==> config.mk <==
export PLATFORM = asap7
export DESIGN_NAME = plac_stage_code_gen
export DESIGN_NICKNAME = d
export VERILOG_FILES = /design/src/rtl/plac_code_pkg.sv /design/src/rtl/plac_code_split.sv /design/src/rtl/plac_stage_code_gen.sv
export SDC_FILE = /design/constraint.sdc
export NUM_CORES = 1
export LEC_CHECK = 0
export BUFFER_PORTS_ARGS = -buffer_cell BUFx4_ASAP7_75t_R
export CELL_PAD_IN_SITES_DETAIL_PLACEMENT = 2
export CELL_PAD_IN_SITES_GLOBAL_PLACEMENT = 2
export CORE_MARGIN = 2.5
export CORE_UTILIZATION = 38
export CORNER = BC
export DETAILED_ROUTE_END_ITERATION = 10
export PLACE_DENSITY = 0.92
export SYNTH_ARGS = -nofsm -noshare
export SYNTH_HDL_FRONTEND = slang
export SYNTH_SLANG_ARGS = --single-unit
==> constraint.sdc <==
# times in ps, capacitances in fF
create_clock -name clk -period 340 [get_ports clk]
set_input_delay 34 -clock clk [delete_from_list [all_inputs] [get_ports clk]]
set_output_delay 34 -clock clk [all_outputs]
set_load 0.5 [all_outputs]
==> src/rtl/plac_code_pkg.sv <==
// Shared constants, mode/state encodings and the thermometer helper for the
// stage-code generator.
package plac_code_pkg;

  localparam int CODE_W = 13;
  localparam int T1_W   = 14;
  localparam int T2_W   = 6;
  localparam int T5_W   = 15;

  localparam int T1_MAX = 14;
  localparam int T2_MAX = 6;
  localparam int T5_MAX = 15;

  localparam logic [1:0] MODE_EXT  = 2'b00;
  localparam logic [1:0] MODE_UP   = 2'b01;
  localparam logic [1:0] MODE_DOWN = 2'b10;
  localparam logic [1:0] MODE_RSVD = 2'b11;

  typedef enum logic [1:0] {
    ST_IDLE  = 2'd0,
    ST_RUN   = 2'd1,
    ST_DRAIN = 2'd2
  } state_e;

  // Sets the 'value' LSBs of a word limited to 'width' bits.
  function automatic logic [T5_W-1:0] thermo(input logic [3:0] value, input int width);
    logic [T5_W-1:0] r;
    for (int i = 0; i < T5_MAX; i++) begin
      r[i] = (i < int'(value)) && (i < width);
    end
    return r;
  endfunction

endpackage

==> src/rtl/plac_code_split.sv <==
// Combinational split of a 13-bit code into the five stage values; the overlap
// bits 9, 7, 5 and 3 are claimed greedily by the more significant stage.
module plac_code_split
  import plac_code_pkg::*;
(
  input  logic [CODE_W-1:0] code,
  output logic [3:0]        t1v,
  output logic [2:0]        t2v,
  output logic [2:0]        t3v,
  output logic [2:0]        t4v,
  output logic [3:0]        t5v
);

  // Returns {carry_to_next_stage, stage_value} for a 3-bit middle stage.
  function automatic logic [3:0] fold(input logic [2:0] s);
    logic [3:0] r;
    if (s == 3'd7) begin
      r = {1'b1, 3'(T2_MAX)};
    end else begin
      r = {1'b0, s};
    end
    return r;
  endfunction

  logic       m2;
  logic [3:0] r2;
  logic [3:0] r3;
  logic [3:0] r4;

  always_comb begin
    t1v = code[12:9];
    m2  = 1'b0;
    if (code[12:9] == 4'd15) begin
      t1v = 4'(T1_MAX);
      m2  = 1'b1;
    end else begin
      t1v = code[12:9];
      m2  = 1'b0;
    end
    r2  = fold({m2, code[8:7]});
    r3  = fold({r2[3], code[6:5]});
    r4  = fold({r3[3], code[4:3]});
    t2v = r2[2:0];
    t3v = r3[2:0];
    t4v = r4[2:0];
    t5v = {r4[3], code[2:0]};
  end

endmodule

==> src/rtl/plac_stage_code_gen.sv <==
// Burst generator that splits codes into per-stage thermometer words and
// presents them with the same stage-to-stage skew as the sub-ranging ADC.
module plac_stage_code_gen
  import plac_code_pkg::*;
#(
  parameter logic [12:0] RAMP_STEP = 13'd1,
  parameter int          CNT_W     = 16
) (
  input  logic              clk,
  input  logic              rst,
  input  logic [1:0]        mode,
  input  logic              start,
  input  logic [CNT_W-1:0]  num_samples,
  input  logic [CODE_W-1:0] ramp_init,
  input  logic [CODE_W-1:0] in_code,
  input  logic              in_valid,
  output logic              in_ready,
  output logic [T1_W-1:0]   t1,
  output logic [T2_W-1:0]   t2,
  output logic [T2_W-1:0]   t3,
  output logic [T2_W-1:0]   t4,
  output logic [T5_W-1:0]   t5,
  output logic [4:0]        stage_valid,
  output logic              busy,
  output logic              done
);

  state_e            state, state_next;
  logic [1:0]        mode_r;
  logic [CNT_W-1:0]  remaining;
  logic [CODE_W-1:0] ramp_code;
  logic [2:0]        drain_cnt;
  logic              ext_mode, accept, finish;
  logic [CODE_W-1:0] acc_code;

  logic [CODE_W-1:0] c0;
  logic              v0;
  logic [3:0]        s1, s5;
  logic [2:0]        s2, s3, s4;
  logic [2:0]        d2, d3a, d3b, d4a, d4b, d4c;
  logic [3:0]        d5a, d5b, d5c, d5d;

  plac_code_split u_split (
    .code (c0),
    .t1v  (s1),
    .t2v  (s2),
    .t3v  (s3),
    .t4v  (s4),
    .t5v  (s5)
  );

  always_comb begin
    case (mode_r)
      MODE_UP, MODE_DOWN:  ext_mode = 1'b0;
      MODE_EXT, MODE_RSVD: ext_mode = 1'b1;
      default:             ext_mode = 1'b1;
    endcase
  end

  assign in_ready = (state == ST_RUN) && ext_mode;
  assign busy     = (state != ST_IDLE);

  always_ff @(posedge clk) begin
    if (rst) begin
      state <= ST_IDLE;
    end else begin
      state <= state_next;
    end
  end

  // DRAIN holds for at least four cycles so an empty burst still reports done
  // at the same point the fifth stage would have finished.
  always_comb begin
    state_next = state;
    accept     = 1'b0;
    acc_code   = ramp_code;
    finish     = 1'b0;
    case (state)
      ST_IDLE: begin
        if (start) begin
          state_next = (num_samples == '0) ? ST_DRAIN : ST_RUN;
        end else begin
          state_next = ST_IDLE;
        end
      end
      ST_RUN: begin
        if (ext_mode) begin
          accept   = in_valid;
          acc_code = in_code;
        end else begin
          accept   = 1'b1;
          acc_code = ramp_code;
        end
        if (accept && (remaining == CNT_W'(1))) begin
          state_next = ST_DRAIN;
        end else begin
          state_next = ST_RUN;
        end
      end
      ST_DRAIN: begin
        if (!v0 && (stage_valid[3:0] == 4'd0) && (drain_cnt >= 3'd4)) begin
          state_next = ST_IDLE;
          finish     = 1'b1;
        end else begin
          state_next = ST_DRAIN;
        end
      end
      default: state_next = ST_IDLE;
    endcase
  end

  always_ff @(posedge clk) begin
    if (rst) begin
      mode_r    <= MODE_EXT;
      remaining <= '0;
      ramp_code <= '0;
      drain_cnt <= 3'd0;
      done      <= 1'b0;
    end else begin
      done <= finish;
      if (state != ST_DRAIN) begin
        drain_cnt <= 3'd0;
      end else if (drain_cnt != 3'd7) begin
        drain_cnt <= drain_cnt + 3'd1;
      end else begin
        drain_cnt <= drain_cnt;
      end
      if ((state == ST_IDLE) && start) begin
        mode_r    <= mode;
        remaining <= num_samples;
        ramp_code <= ramp_init;
      end else if (accept) begin
        remaining <= remaining - CNT_W'(1);
        if (mode_r == MODE_UP) begin
          ramp_code <= ramp_code + RAMP_STEP;
        end else if (mode_r == MODE_DOWN) begin
          ramp_code <= ramp_code - RAMP_STEP;
        end else begin
          ramp_code <= ramp_code;
        end
      end else begin
        remaining <= remaining;
      end
    end
  end

  // Bubbles enter as code 0, which splits to all-zero words downstream.
  always_ff @(posedge clk) begin
    if (rst) begin
      c0 <= '0;  v0 <= 1'b0;  stage_valid <= 5'd0;
      t1 <= '0;  t2 <= '0;  t3 <= '0;  t4 <= '0;  t5 <= '0;
      d2 <= '0;  d3a <= '0; d3b <= '0;
      d4a <= '0; d4b <= '0; d4c <= '0;
      d5a <= '0; d5b <= '0; d5c <= '0; d5d <= '0;
    end else begin
      v0          <= accept;
      c0          <= accept ? acc_code : 13'd0;
      stage_valid <= {stage_valid[3:0], v0};
      t1  <= T1_W'(thermo(s1, T1_W));
      d2  <= s2;
      t2  <= T2_W'(thermo({1'b0, d2}, T2_W));
      d3a <= s3;  d3b <= d3a;
      t3  <= T2_W'(thermo({1'b0, d3b}, T2_W));
      d4a <= s4;  d4b <= d4a;  d4c <= d4b;
      t4  <= T2_W'(thermo({1'b0, d4c}, T2_W));
      d5a <= s5;  d5b <= d5a;  d5c <= d5b;  d5d <= d5c;
      t5  <= thermo(d5d, T5_W);
    end
  end

endmodule

==> results.json, run 1 <==
{
  "rsz0062_at_grt": "no",
  "slew_headroom_pct": 51.4,
  "power_frac_seq_pct": 38.7,
  "ios": 103,
  "drt_iter0_markers": 192,
  "rr_startpoint": "mode_r[0]",
  "status": "completed",
  "wl_m4_um": 186,
  "drt-vias-per-instance": 6.66,
  "hold_end": "remaining[2]",
  "ant_nets": 0,
  "fin_setup_tns_ps": 0,
  "synth_seq_cells": 137,
  "wirelength_um": 1950,
  "synth_nets": 695,
  "hpwl_um": 1490,
  "clk_pin_slew_worst_paths_ps": 12,
  "postSynthCellCount": 646,
  "skew_ps": 3.44,
  "required_ps": 306,
  "fin_nets": 789,
  "avgSynthCellArea_um2": 0.134,
  "tightest_slew_ps": 156,
  "grt_max_degree": 44,
  "power.leakage_uw": 0.0658,
  "cts.hold.buffers_added": 13,
  "endpoint_kind": "output port",
  "area_growth_pct": 20.6,
  "p_switching_uw": 425,
  "power.share.switching_pct": 24.1,
  "route.detailed.drc": 0,
  "slew_violations": 0,
  "numPortBuffers": 102,
  "reg2reg_depth": 10,
  "crit_fanout": 9,
  "worstSetupStartpointType": "flop",
  "final_layout_size_suffix_gt1_share_pct": 36.4,
  "period_needed_ps": 270,
  "timing.final.crit_share_pct": 79.3,
  "gp_congestion": 0.515,
  "diodes": 0,
  "synth_top_area_share_pct": 46.0,
  "yosysSeqAreaShare_pct": 46.0,
  "combPwrFrac_pct": 17.0,
  "hold_depth": 2,
  "vias": 5745,
  "grt_pass1_vias": 5806,
  "pwr-share-clk_pct": 44.3,
  "hold_path_class": "input port to flop",
  "clk_path_buf_depth": 2,
  "die_h_um": 20.1,
  "ys_warn_count": 1,
  "cts_buffers": 17,
  "syn-cell-area_um2": 86.8,
  "coreArea_um2": 224,
  "htreeDepth": 4,
  "powerDensity_mw_per_mm2": 16800,
  "ir_worst_vdd_uv": 4580,
  "drt_pass1_iterations": 4,
  "routedWlPerCell_um": 2.26,
  "synth_cell_types": 37,
  "ctsResizeCount": 0,
  "worstSetupPathType": "flop to output port",
  "maxCapViolations": 0,
  "cts_tree": "done",
  "p_int_uw": 1340,
  "cts_root_buf": "BUFx4",
  "r2r-end": "ramp_code[12]",
  "holdWs_ps": 3.57,
  "holdCritStartpoint": "rst",
  "grt_pass1_wl_um": 3060,
  "rows": 55,
  "dr_wl_m3_um": 957,
  "cts.sinks": 137,
  "cts_setup_buffers": 0,
  "regToRegSetupSlack_ps": 89,
  "grt-ovfl-total": 0,
  "grt_usage_pct": 5.85,
  "initial_utilization_pct": 38.8,
  "fmax_mhz": 3710,
  "yosysTopAreaCell": "DFFHQNx1",
  "final-hold-violation-count": 0,
  "die_w_um": 20.1,
  "clock_latency_ps": 61,
  "ys_top_cells_by_area": "DFFHQNx1 (46%), NOR2x1 (5.6%), INVx1 (5.0%)",
  "wl_m2_um": 728,
  "cp.arrival_ps": 236,
  "dieArea_um2": 405,
  "finalSetupViolations": 0
}
==> worst max-delay path: stages (launching register included) <==
cell and delay [ps]:
DFFHQNx1 59, XOR2x2 32, OR3x1 42, INVx1 17, BUFx4 21
==> cells in the final DEF (no fill, tap or decap), types with 2 or more instances in the layout <==
master	n
BUFx3	6
OR5x1	7
AND2x2	22
BUFx2	16
OAI21x1	5
DFFHQNx1	137
AOI21x1	28
INVx3	2
AND3x1	20
INVx1	99
AO32x1	8
OA21x2	33
XNOR2x1	3
BUFx12	4
XOR2x2	2
AO221x1	11
OR4x1	8
AO21x1	24
AO22x1	2
NAND2x1	24
AND4x1	17
OR3x1	16
OR2x2	11
XNOR2x2	17
AOI211x1	9
BUFx4	103
INVx2	2
BUFx10	16
OA211x2	28
BUFx24	4
OAI22x1	2
NOR2x1	56
==> power by group through the flow <==
stage | clock network [uW] | logic [uW] | registers (uW)
after floorplan | 0 | 276 | 679
after global placement | 0 | 290 | 699
after detailed placement | 0 | 296 | 700
after CTS | 786 | 300 | 682
after global routing | 809 | 312 | 684
final | 781 | 300 | 683
==> worst max-delay path by stage <==
stage / startpoint / to / slack [ps] / cells past startpoint
3_5_place_dp: rst / c0[9] / 79 / 4
4_1_cts: mode_r[0] / in_ready / 70 / 5
2_1_floorplan: mode_r[0] / ramp_code[12] / 75 / 11
3_3_place_gp: rst / c0[9] / 86 / 4
6_report: mode_r[1] / in_ready / 70 / 4
5_1_grt: mode_r[0] / in_ready / 61 / 5
==> cell families after synthesis <==
| logic type | count (synthesis) | synth area share, % |
|---|---|---|
| buf+inv | 148 | 9.50 |
| xor+xnor | 22 | 4.11 |
| flops | 137 | 46.0 |
| compound gates | 153 | 20.5 |
| fa+ha+maj | 1 | 0.235 |
| simple gates | 185 | 19.6 |
==> cells in the mapped netlist <==
cell type and number:
AND2x2 22, AND3x1 20, AND3x4 1, AND4x1 17
AND4x2 1, AO21x1 24, AO221x1 11, AO22x1 2
AO32x1 8, AOI211x1 9, AOI21x1 28, BUFx2 39
BUFx3 3, BUFx4f 1, BUFx6f 4, DFFHQNx1 137
FAx1 1, INVx1 99, INVx2 2, NAND2x1 24
NOR2x1 56, NOR3x1 1, OA211x2 28, OA21x2 33
OA222x2 1, OA22x2 1, OA31x2 1, OAI21x1 5
OAI22x1 2, OR2x2 11, OR2x6 1, OR3x1 16
OR4x1 8, OR5x1 7, XNOR2x1 3, XNOR2x2 17
XOR2x2 2
==> state kept, by name, indices dropped and copies added (netlist names), 4 cells and up <==
register,count
d5d,4
ramp_code,13
t3,6
t5,15
d5c,4
d5a,4
stage_valid,5
c0,13
t4,6
t2,6
t1,14
d5b,4
remaining,16
==> per-layer routing <==
layer	vias to the layer above	GRT usage [%]	part of all wire (%)
M1	2329	-	-
M2	3079	11.7	37
M3	274	11.9	49
M4	63	2.85	9.6
M5	0	1.98	3.9
M6	0	0	0
M7	-	0	0
==> metrics by stage <==
step	cell area [um2]	std cells	total power [uW]	setup WS (ps)	util (%)
finish	105	862	1760	70.4	46.8
global route	105	862	1810	61.4	46.8
CTS	105	861	1770	70.2	46.8
detailed placement	97.2	817	996	79.2	43.4
global placement	97.2	817	989	86.0	43.4
floorplan	86.8	646	955	75.1	-
==> cell type report <==
| cell class | count | area [um2] |
|---|---|---|
| Timing Repair Buffer | 122 | 12.0 |
| Clock buffer | 27 | 6.20 |
| Inverter | 101 | 4.45 |
| Sequential cell | 137 | 39.9 |
| Tap cell | 110 | 3.21 |
| Clock inverter | 4 | 0.365 |
| Multi-Input combinational cell | 361 | 38.6 |
| Fill cell | 1347 | 119 |
Power figures use the tool's default switching activity.
==> inputs of run 2 (changes only) <==
--- a/config.mk
+++ b/config.mk
@@ -5,14 +5,15 @@
 export SDC_FILE = /design/constraint.sdc
 export NUM_CORES = 1
 export LEC_CHECK = 0
+export ABC_AREA = 1
 export BUFFER_PORTS_ARGS = -buffer_cell BUFx4_ASAP7_75t_R
 export CELL_PAD_IN_SITES_DETAIL_PLACEMENT = 2
 export CELL_PAD_IN_SITES_GLOBAL_PLACEMENT = 2
 export CORE_MARGIN = 2.5
-export CORE_UTILIZATION = 38
+export CORE_UTILIZATION = 37
 export CORNER = BC
 export DETAILED_ROUTE_END_ITERATION = 10
-export PLACE_DENSITY = 0.92
+export PLACE_DENSITY = 0.91
 export SYNTH_ARGS = -nofsm -noshare
 export SYNTH_HDL_FRONTEND = slang
 export SYNTH_SLANG_ARGS = --single-unit
==> constraint.sdc (replaced) <==
# times in ps, capacitances in fF
create_clock -name clk -period 260 [get_ports clk]
set_input_delay 26 -clock clk [delete_from_list [all_inputs] [get_ports clk]]
set_output_delay 26 -clock clk [all_outputs]
set_load 0.5 [all_outputs]
==> run 2 against run 1 <==
Net effect:
- clock power up 19%
- sequential power grew 28%
- critical path depth did not move
- clock-buffer cell count fell by 6
- clock skew grew 1.7 ps
- synthesized cell count is 7.3% higher
- global-route usage is 0.28 points higher
- utilization up 0.65 points
- largest cell class is now multi-input gates
- largest power group unchanged
- highest routed layer unchanged
==> results.json, run 2 <==
{
  "status": "completed",
  "synth_seq_cells": 137,
  "cts_root_buf": "BUFx4",
  "final_layout_size_suffix_gt1_share_pct": 36.4,
  "reg_top3": "remaining (16), t5 (15), t1 (14)",
  "fin_setup_tns_ps": 0,
  "grt_usage_pct": 6.13,
  "fin_nets": 884,
  "cts.sinks": 137,
  "worstSetupStartpointType": "flop",
  "final-hold-violation-count": 0,
  "skew_ps": 5.13,
  "grt_max_degree": 40,
  "synth_top_flop_cell": "DFFHQNx1",
  "grt_pass1_wl_um": 3330,
  "p_int_uw": 1660,
  "routedWlPerCell_um": 2.23,
  "clk_path_buf_depth": 2,
  "ir_worst_vdd_uv": 5850,
  "grt_pass1_vias": 6244,
  "clock_latency_ps": 63,
  "die_w_um": 20.5,
  "layout_commonest_cell": "DFFHQNx1",
  "drt_pass1_iterations": 4,
  "hold_path_class": "input port to flop",
  "power.share.switching_pct": 30.2,
  "synth_compound_area_share_pct": 19.9,
  "cts_buffers": 17,
  "route.detailed.drc": 0,
  "synthAdderAreaFrac_pct": 0.228,
  "yosysMostFrequentCell": "DFFHQNx1",
  "worstSetupPathType": "flop to output port",
  "numPortBuffers": 102,
  "synth_common_cells": "DFFHQNx1 (137), INVx1 (119), NOR2x1 (62)",
  "area_growth_pct": 24.4,
  "ios": 103,
  "ys_warn_count": 1,
  "power.leakage_uw": 0.0707,
  "synth_comb_area_leader": "simple AND/OR/NAND/NOR gates",
  "drt-vias-per-instance": 6.33,
  "ant_nets": 0,
  "rr_startpoint": "mode_r[1]",
  "preCtsSetupSlack_ps": 13.2,
  "pwr-share-clk_pct": 39.0,
  "grt-ovfl-total": 0,
  "synth_xor_area_share_pct": 3.82,
  "endpoint_kind": "output port",
  "hold_depth": 3,
  "synthArstFlopShare_pct": 0,
  "cp.arrival_ps": 221,
  "vias": 6072,
  "crit_fanout": 12,
  "finalSetupViolations": 0,
  "dieArea_um2": 422,
  "r2r-end": "ramp_code[12]",
  "htreeDepth": 4,
  "final_cell_mix": "DFFHQNx1 (136), INVx1 (119), BUFx4 (103), NOR2x1 (62), AO21x1 (50)",
  "yosys.area_share.simple_pct": 22.7,
  "holdCritStartpoint": "ramp_init[3]",
  "reg2reg_depth": 11,
  "synth_top_area_share_pct": 44.7,
  "yosysSeqAreaShare_pct": 44.7,
  "diodes": 0,
  "syn-cell-area_um2": 89.4,
  "coreArea_um2": 234,
  "yosysTopAreaCell": "DFFHQNx1",
  "regToRegSetupSlack_ps": 15,
  "synth_cell_types": 39,
  "wirelength_um": 2150,
  "power_frac_seq_pct": 36.7,
  "hold_end": "ramp_code[3]",
  "p_switching_uw": 720,
  "clk_pin_slew_worst_paths_ps": 14,
  "slew_violations": 0,
  "postSynthCellCount": 693,
  "largest_reg_flops": 16,
  "cts_tree": "done",
  "initial_utilization_pct": 38.1,
  "gp_congestion": 0.546,
  "ys_top_cells_by_area": "DFFHQNx1 (45%), NOR2x1 (6.1%), INVx1 (5.8%)",
  "fmax_mhz": 4040,
  "worst_slack_ps": 12.6,
  "maxCapViolations": 0,
  "synth_nets": 742,
  "slew_headroom_pct": 73.7,
  "combPwrFrac_pct": 24.3,
  "timing.final.crit_share_pct": 95.2,
  "powerDensity_mw_per_mm2": 21400,
  "hpwl_um": 1620,
  "die_h_um": 20.5,
  "drt_iter0_markers": 95,
  "rsz0062_at_grt": "no",
  "tightest_slew_ps": 84.3,
  "avgSynthCellArea_um2": 0.129,
  "period_needed_ps": 247,
  "required_ps": 234,
  "regMostFlops": "remaining",
  "rows": 56
}
-- run 2: cell types whose count changed after synthesis, sizes merged, moves of 19 or more --
cell   delta
AND2     +19
NAND2    +23
AO21     +26
INV      +25
OAI21    +20
OA211    -23
BUF      -22
-- run 2: how the worst max path moves through the flow --
stage | startpoint | cells after the start | slack [ps] | end
after floorplan | mode_r[1] | 10 | 39 | ramp_code[4]
after global placement | mode_r[0] | 10 | 18 | ramp_code[11]
after detailed placement | mode_r[0] | 10 | 13 | ramp_code[12]
after CTS | state[1] | 5 | 2 | in_ready
after global routing | state[1] | 5 | 3 | in_ready
final | mode_r[0] | 4 | 13 | in_ready
-- run 2: layer usage --
metal | up-vias | routed length [um] | part of all wire, % | GRT usage, %
M2 | 3295 | 841 | 39 | 12.6
M3 | 239 | 1060 | 49 | 12.7
M6 | 0 | 0 | 0 | 0
M7 | - | 0 | 0 | 0
M5 | 0 | 72 | 3.4 | 1.74
M1 | 2475 | - | - | -
M4 | 63 | 173 | 8.1 | 2.60
-- run 2: what timing repair did --
| action | 4_1_cts | 5_1_grt |
|---|---|---|
| resized for setup | 0 | 2 |
| hold buffers | 30 | 0 |
| endpoints found under the hold margin | 43 | 0 |
| setup buffers | 0 | 2 |
| endpoints found under the setup margin | 0 | 1 |
-- run 2: critical path: stages, from the launching register on --
cell,delay (ps)
DFFHQNx2,59
XNOR2x1,25
BUFx3,24
AND2x2,26
BUFx4,22
-- run 2: stage by stage --
step | utilization [%] | instances | cell area [um2] | power, uW | hold WS [ps]
3_3_place_gp | 43.7 | 896 | 102 | 1460 | 32.9
4_1_cts | 47.4 | 958 | 111 | 2390 | 2.06
2_1_floorplan | - | 693 | 89.4 | 1380 | 30.5
3_5_place_dp | 43.7 | 896 | 102 | 1460 | 33.3
6_report | 47.5 | 960 | 111 | 2380 | 2.45
5_1_grt | 47.5 | 960 | 111 | 2450 | 0.0288
-- run 2: kinds of logic after synthesis --
logic type,after synthesis
simple gates,214
compound gates,169
buf+inv,151
flops,137
xor+xnor,21
fa+ha+maj,1
-- run 2: final cells by class --
| cell class | count | area (um2) |
|---|---|---|
| fillers | 1471 | 123 |
| clock buffers | 21 | 4.75 |
| flip-flops and latches | 137 | 40.0 |
| repair buffers | 148 | 14.0 |
| clock inverters | 11 | 1.78 |
| well taps | 112 | 3.27 |
| inverters | 126 | 5.70 |
| multi-input cells | 405 | 41.7 |
-- run 2: power by group through the flow --
stage | combinational [uW] | clock (uW) | sequential [uW]
2_1_floorplan | 488 | 0 | 893
3_3_place_gp | 557 | 0 | 900
3_5_place_dp | 563 | 0 | 900
4_1_cts | 577 | 940 | 876
5_1_grt | 604 | 965 | 877
6_report | 578 | 929 | 876
==> inputs of run 3 (changes only) <==
--- a/config.mk
+++ b/config.mk
@@ -7,7 +7,7 @@
 export LEC_CHECK = 0
 export ABC_AREA = 1
 export BUFFER_PORTS_ARGS = -buffer_cell BUFx4_ASAP7_75t_R
-export CELL_PAD_IN_SITES_DETAIL_PLACEMENT = 2
+export CELL_PAD_IN_SITES_DETAIL_PLACEMENT = 0
 export CELL_PAD_IN_SITES_GLOBAL_PLACEMENT = 2
 export CORE_MARGIN = 2.5
 export CORE_UTILIZATION = 37
==> run 3 against run 2 <==
Net effect:
- global-route usage shrank 1.1 points
- final cell count shrank 0.10%
- combinational power shrank 2%
==> results.json, run 3 (same netlist as run 2, synthesis figures left out) <==
{
  "final_cell_mix": "DFFHQNx1 (137), INVx1 (119), BUFx4 (103), NOR2x1 (62), AO21x1 (50)",
  "die_w_um": 20.5,
  "skew_ps": 4.76,
  "cts_tree": "done",
  "slew_violations": 0,
  "period_needed_ps": 251,
  "drt-vias-per-instance": 5.88,
  "dr_wl_m3_um": 758,
  "grt_usage_pct": 5.01,
  "clock_latency_ps": 63,
  "ant_nets": 0,
  "clk_path_buf_depth": 2,
  "crit_fanout": 12,
  "timing.final.crit_share_pct": 96.5,
  "postLayoutCellArea_um2": 110,
  "slew_headroom_pct": 74.5,
  "rsz0062_at_grt": "no",
  "fin_setup_tns_ps": 0,
  "finalSetupViolations": 0,
  "cts_buffers": 17,
  "ios": 103,
  "regMostFlops": "remaining",
  "reg2reg_depth": 9,
  "cp-endpoint": "in_ready",
  "grt_pass1_vias": 5378,
  "final_layout_size_suffix_gt1_share_pct": 36.2,
  "rr_startpoint": "mode_r[0]",
  "ir_worst_vdd_uv": 6050,
  "wl_m2_um": 728,
  "holdWs_ps": 3.10,
  "endpoint_kind": "output port",
  "cts.sinks": 137,
  "gp_congestion": 0.546,
  "hold_path_class": "input port to flop",
  "tightest_slew_ps": 81.7,
  "final-hold-violation-count": 0,
  "coreArea_um2": 234,
  "fin_nets": 883,
  "vias": 5635,
  "worstSetupPathType": "flop to output port",
  "drt_iter0_markers": 71,
  "rows": 56,
  "dieArea_um2": 422,
  "diodes": 0,
  "grt-ovfl-total": 0,
  "grt_max_degree": 40,
  "cts_root_buf": "BUFx4",
  "status": "completed",
  "area_growth_pct": 23.3,
  "reg_top3": "remaining (16), t5 (15), t1 (14)",
  "worstSetupStartpointType": "flop",
  "r2r-end": "ramp_code[8]",
  "drt_pass1_iterations": 2,
  "dpl_cell_area_um2": 102,
  "wirelength_um": 1740,
  "maxCapViolations": 0,
  "grt_pass1_wl_um": 2740,
  "critPathLaunch": "mode_r[0]",
  "htreeDepth": 4,
  "regToRegSetupSlack_ps": 13,
  "clk_pin_slew_worst_paths_ps": 13,
  "largest_reg_flops": 16,
  "layout_commonest_cell": "DFFHQNx1",
  "fmax_mhz": 3990,
  "route.detailed.drc": 0,
  "required_ps": 234,
  "die_h_um": 20.5,
  "numPortBuffers": 102,
  "powerDensity_mw_per_mm2": 20600,
  "hpwl_um": 1380,
  "wl_m4_um": 164,
  "routedWlPerCell_um": 1.81,
  "cp.arrival_ps": 225,
  "power.leakage_uw": 0.0699,
  "initial_utilization_pct": 38.1
}
[run 3: cell types whose count changed in the layout (fill, tap and decap cells not counted), sizes merged]
cell / delta
INV: +3
CKINVDC: -1
BUF: -3
[run 3: how the worst min path moves through the flow]
stage	start	endpoint	slack, ps	cells after the start
CTS	ramp_init[3]	ramp_code[3]	2	3
floorplan	num_samples[10]	remaining[10]	31	2
detailed placement	d5c[3]	d5d[3]	33	1
global placement	d4a[2]	d4b[2]	33	1
global route	ramp_init[3]	ramp_code[3]	0.2	3
finish	ramp_init[3]	ramp_code[3]	3	3
[run 3: worst max-delay path, stage by stage (launching register included)]
cell      delay [ps]
DFFHQNx1          63
XNOR2x1           28
BUFx3             25
AND2x2            24
BUFx4             21
[run 3: where the power goes]
group	switching [uW]	total (uW)	internal, uW
clock network	368	825	457
registers	30.8	874	844
logic	302	566	264
total	701	2270	1560
[run 3: layer usage]
metal  vias to the layer above  track usage [%]
M1                        2473                -
M2                        2878             11.1
M3                         220             8.98
M4                          62             2.67
M5                           2             1.95
M6                           0                0
M7                           -                0
[run 3: cell type report]
type / instances / area, um2
Fill cell: 1187 / 124
Timing Repair Buffer: 147 / 13.9
Tap cell: 112 / 3.27
Multi-Input combinational cell: 405 / 41.7
Clock inverter: 13 / 1.74
Inverter: 126 / 5.70
Clock buffer: 19 / 3.88
Sequential cell: 137 / 39.9
[run 3: metrics by stage]
| step | worst slack, ps | total power, uW | cells | util [%] |
|---|---|---|---|---|
| CTS | 6.00 | 2280 | 958 | 47.0 |
| finish | 9.22 | 2270 | 959 | 47.0 |
| global placement | 18.3 | 1460 | 896 | 43.7 |
| floorplan | 39.4 | 1380 | 693 | - |
| detailed placement | 16.3 | 1460 | 896 | 43.7 |
| global route | 0.976 | 2330 | 959 | 47.0 |
[run 3: timing repair]
item | 4_1_cts | 5_1_grt
setup endpoints to repair | 0 | 1
endpoints found under the hold margin | 43 | 0
hold buffers | 30 | 0
gates resized for setup | 0 | 1
setup buffers | 0 | 1
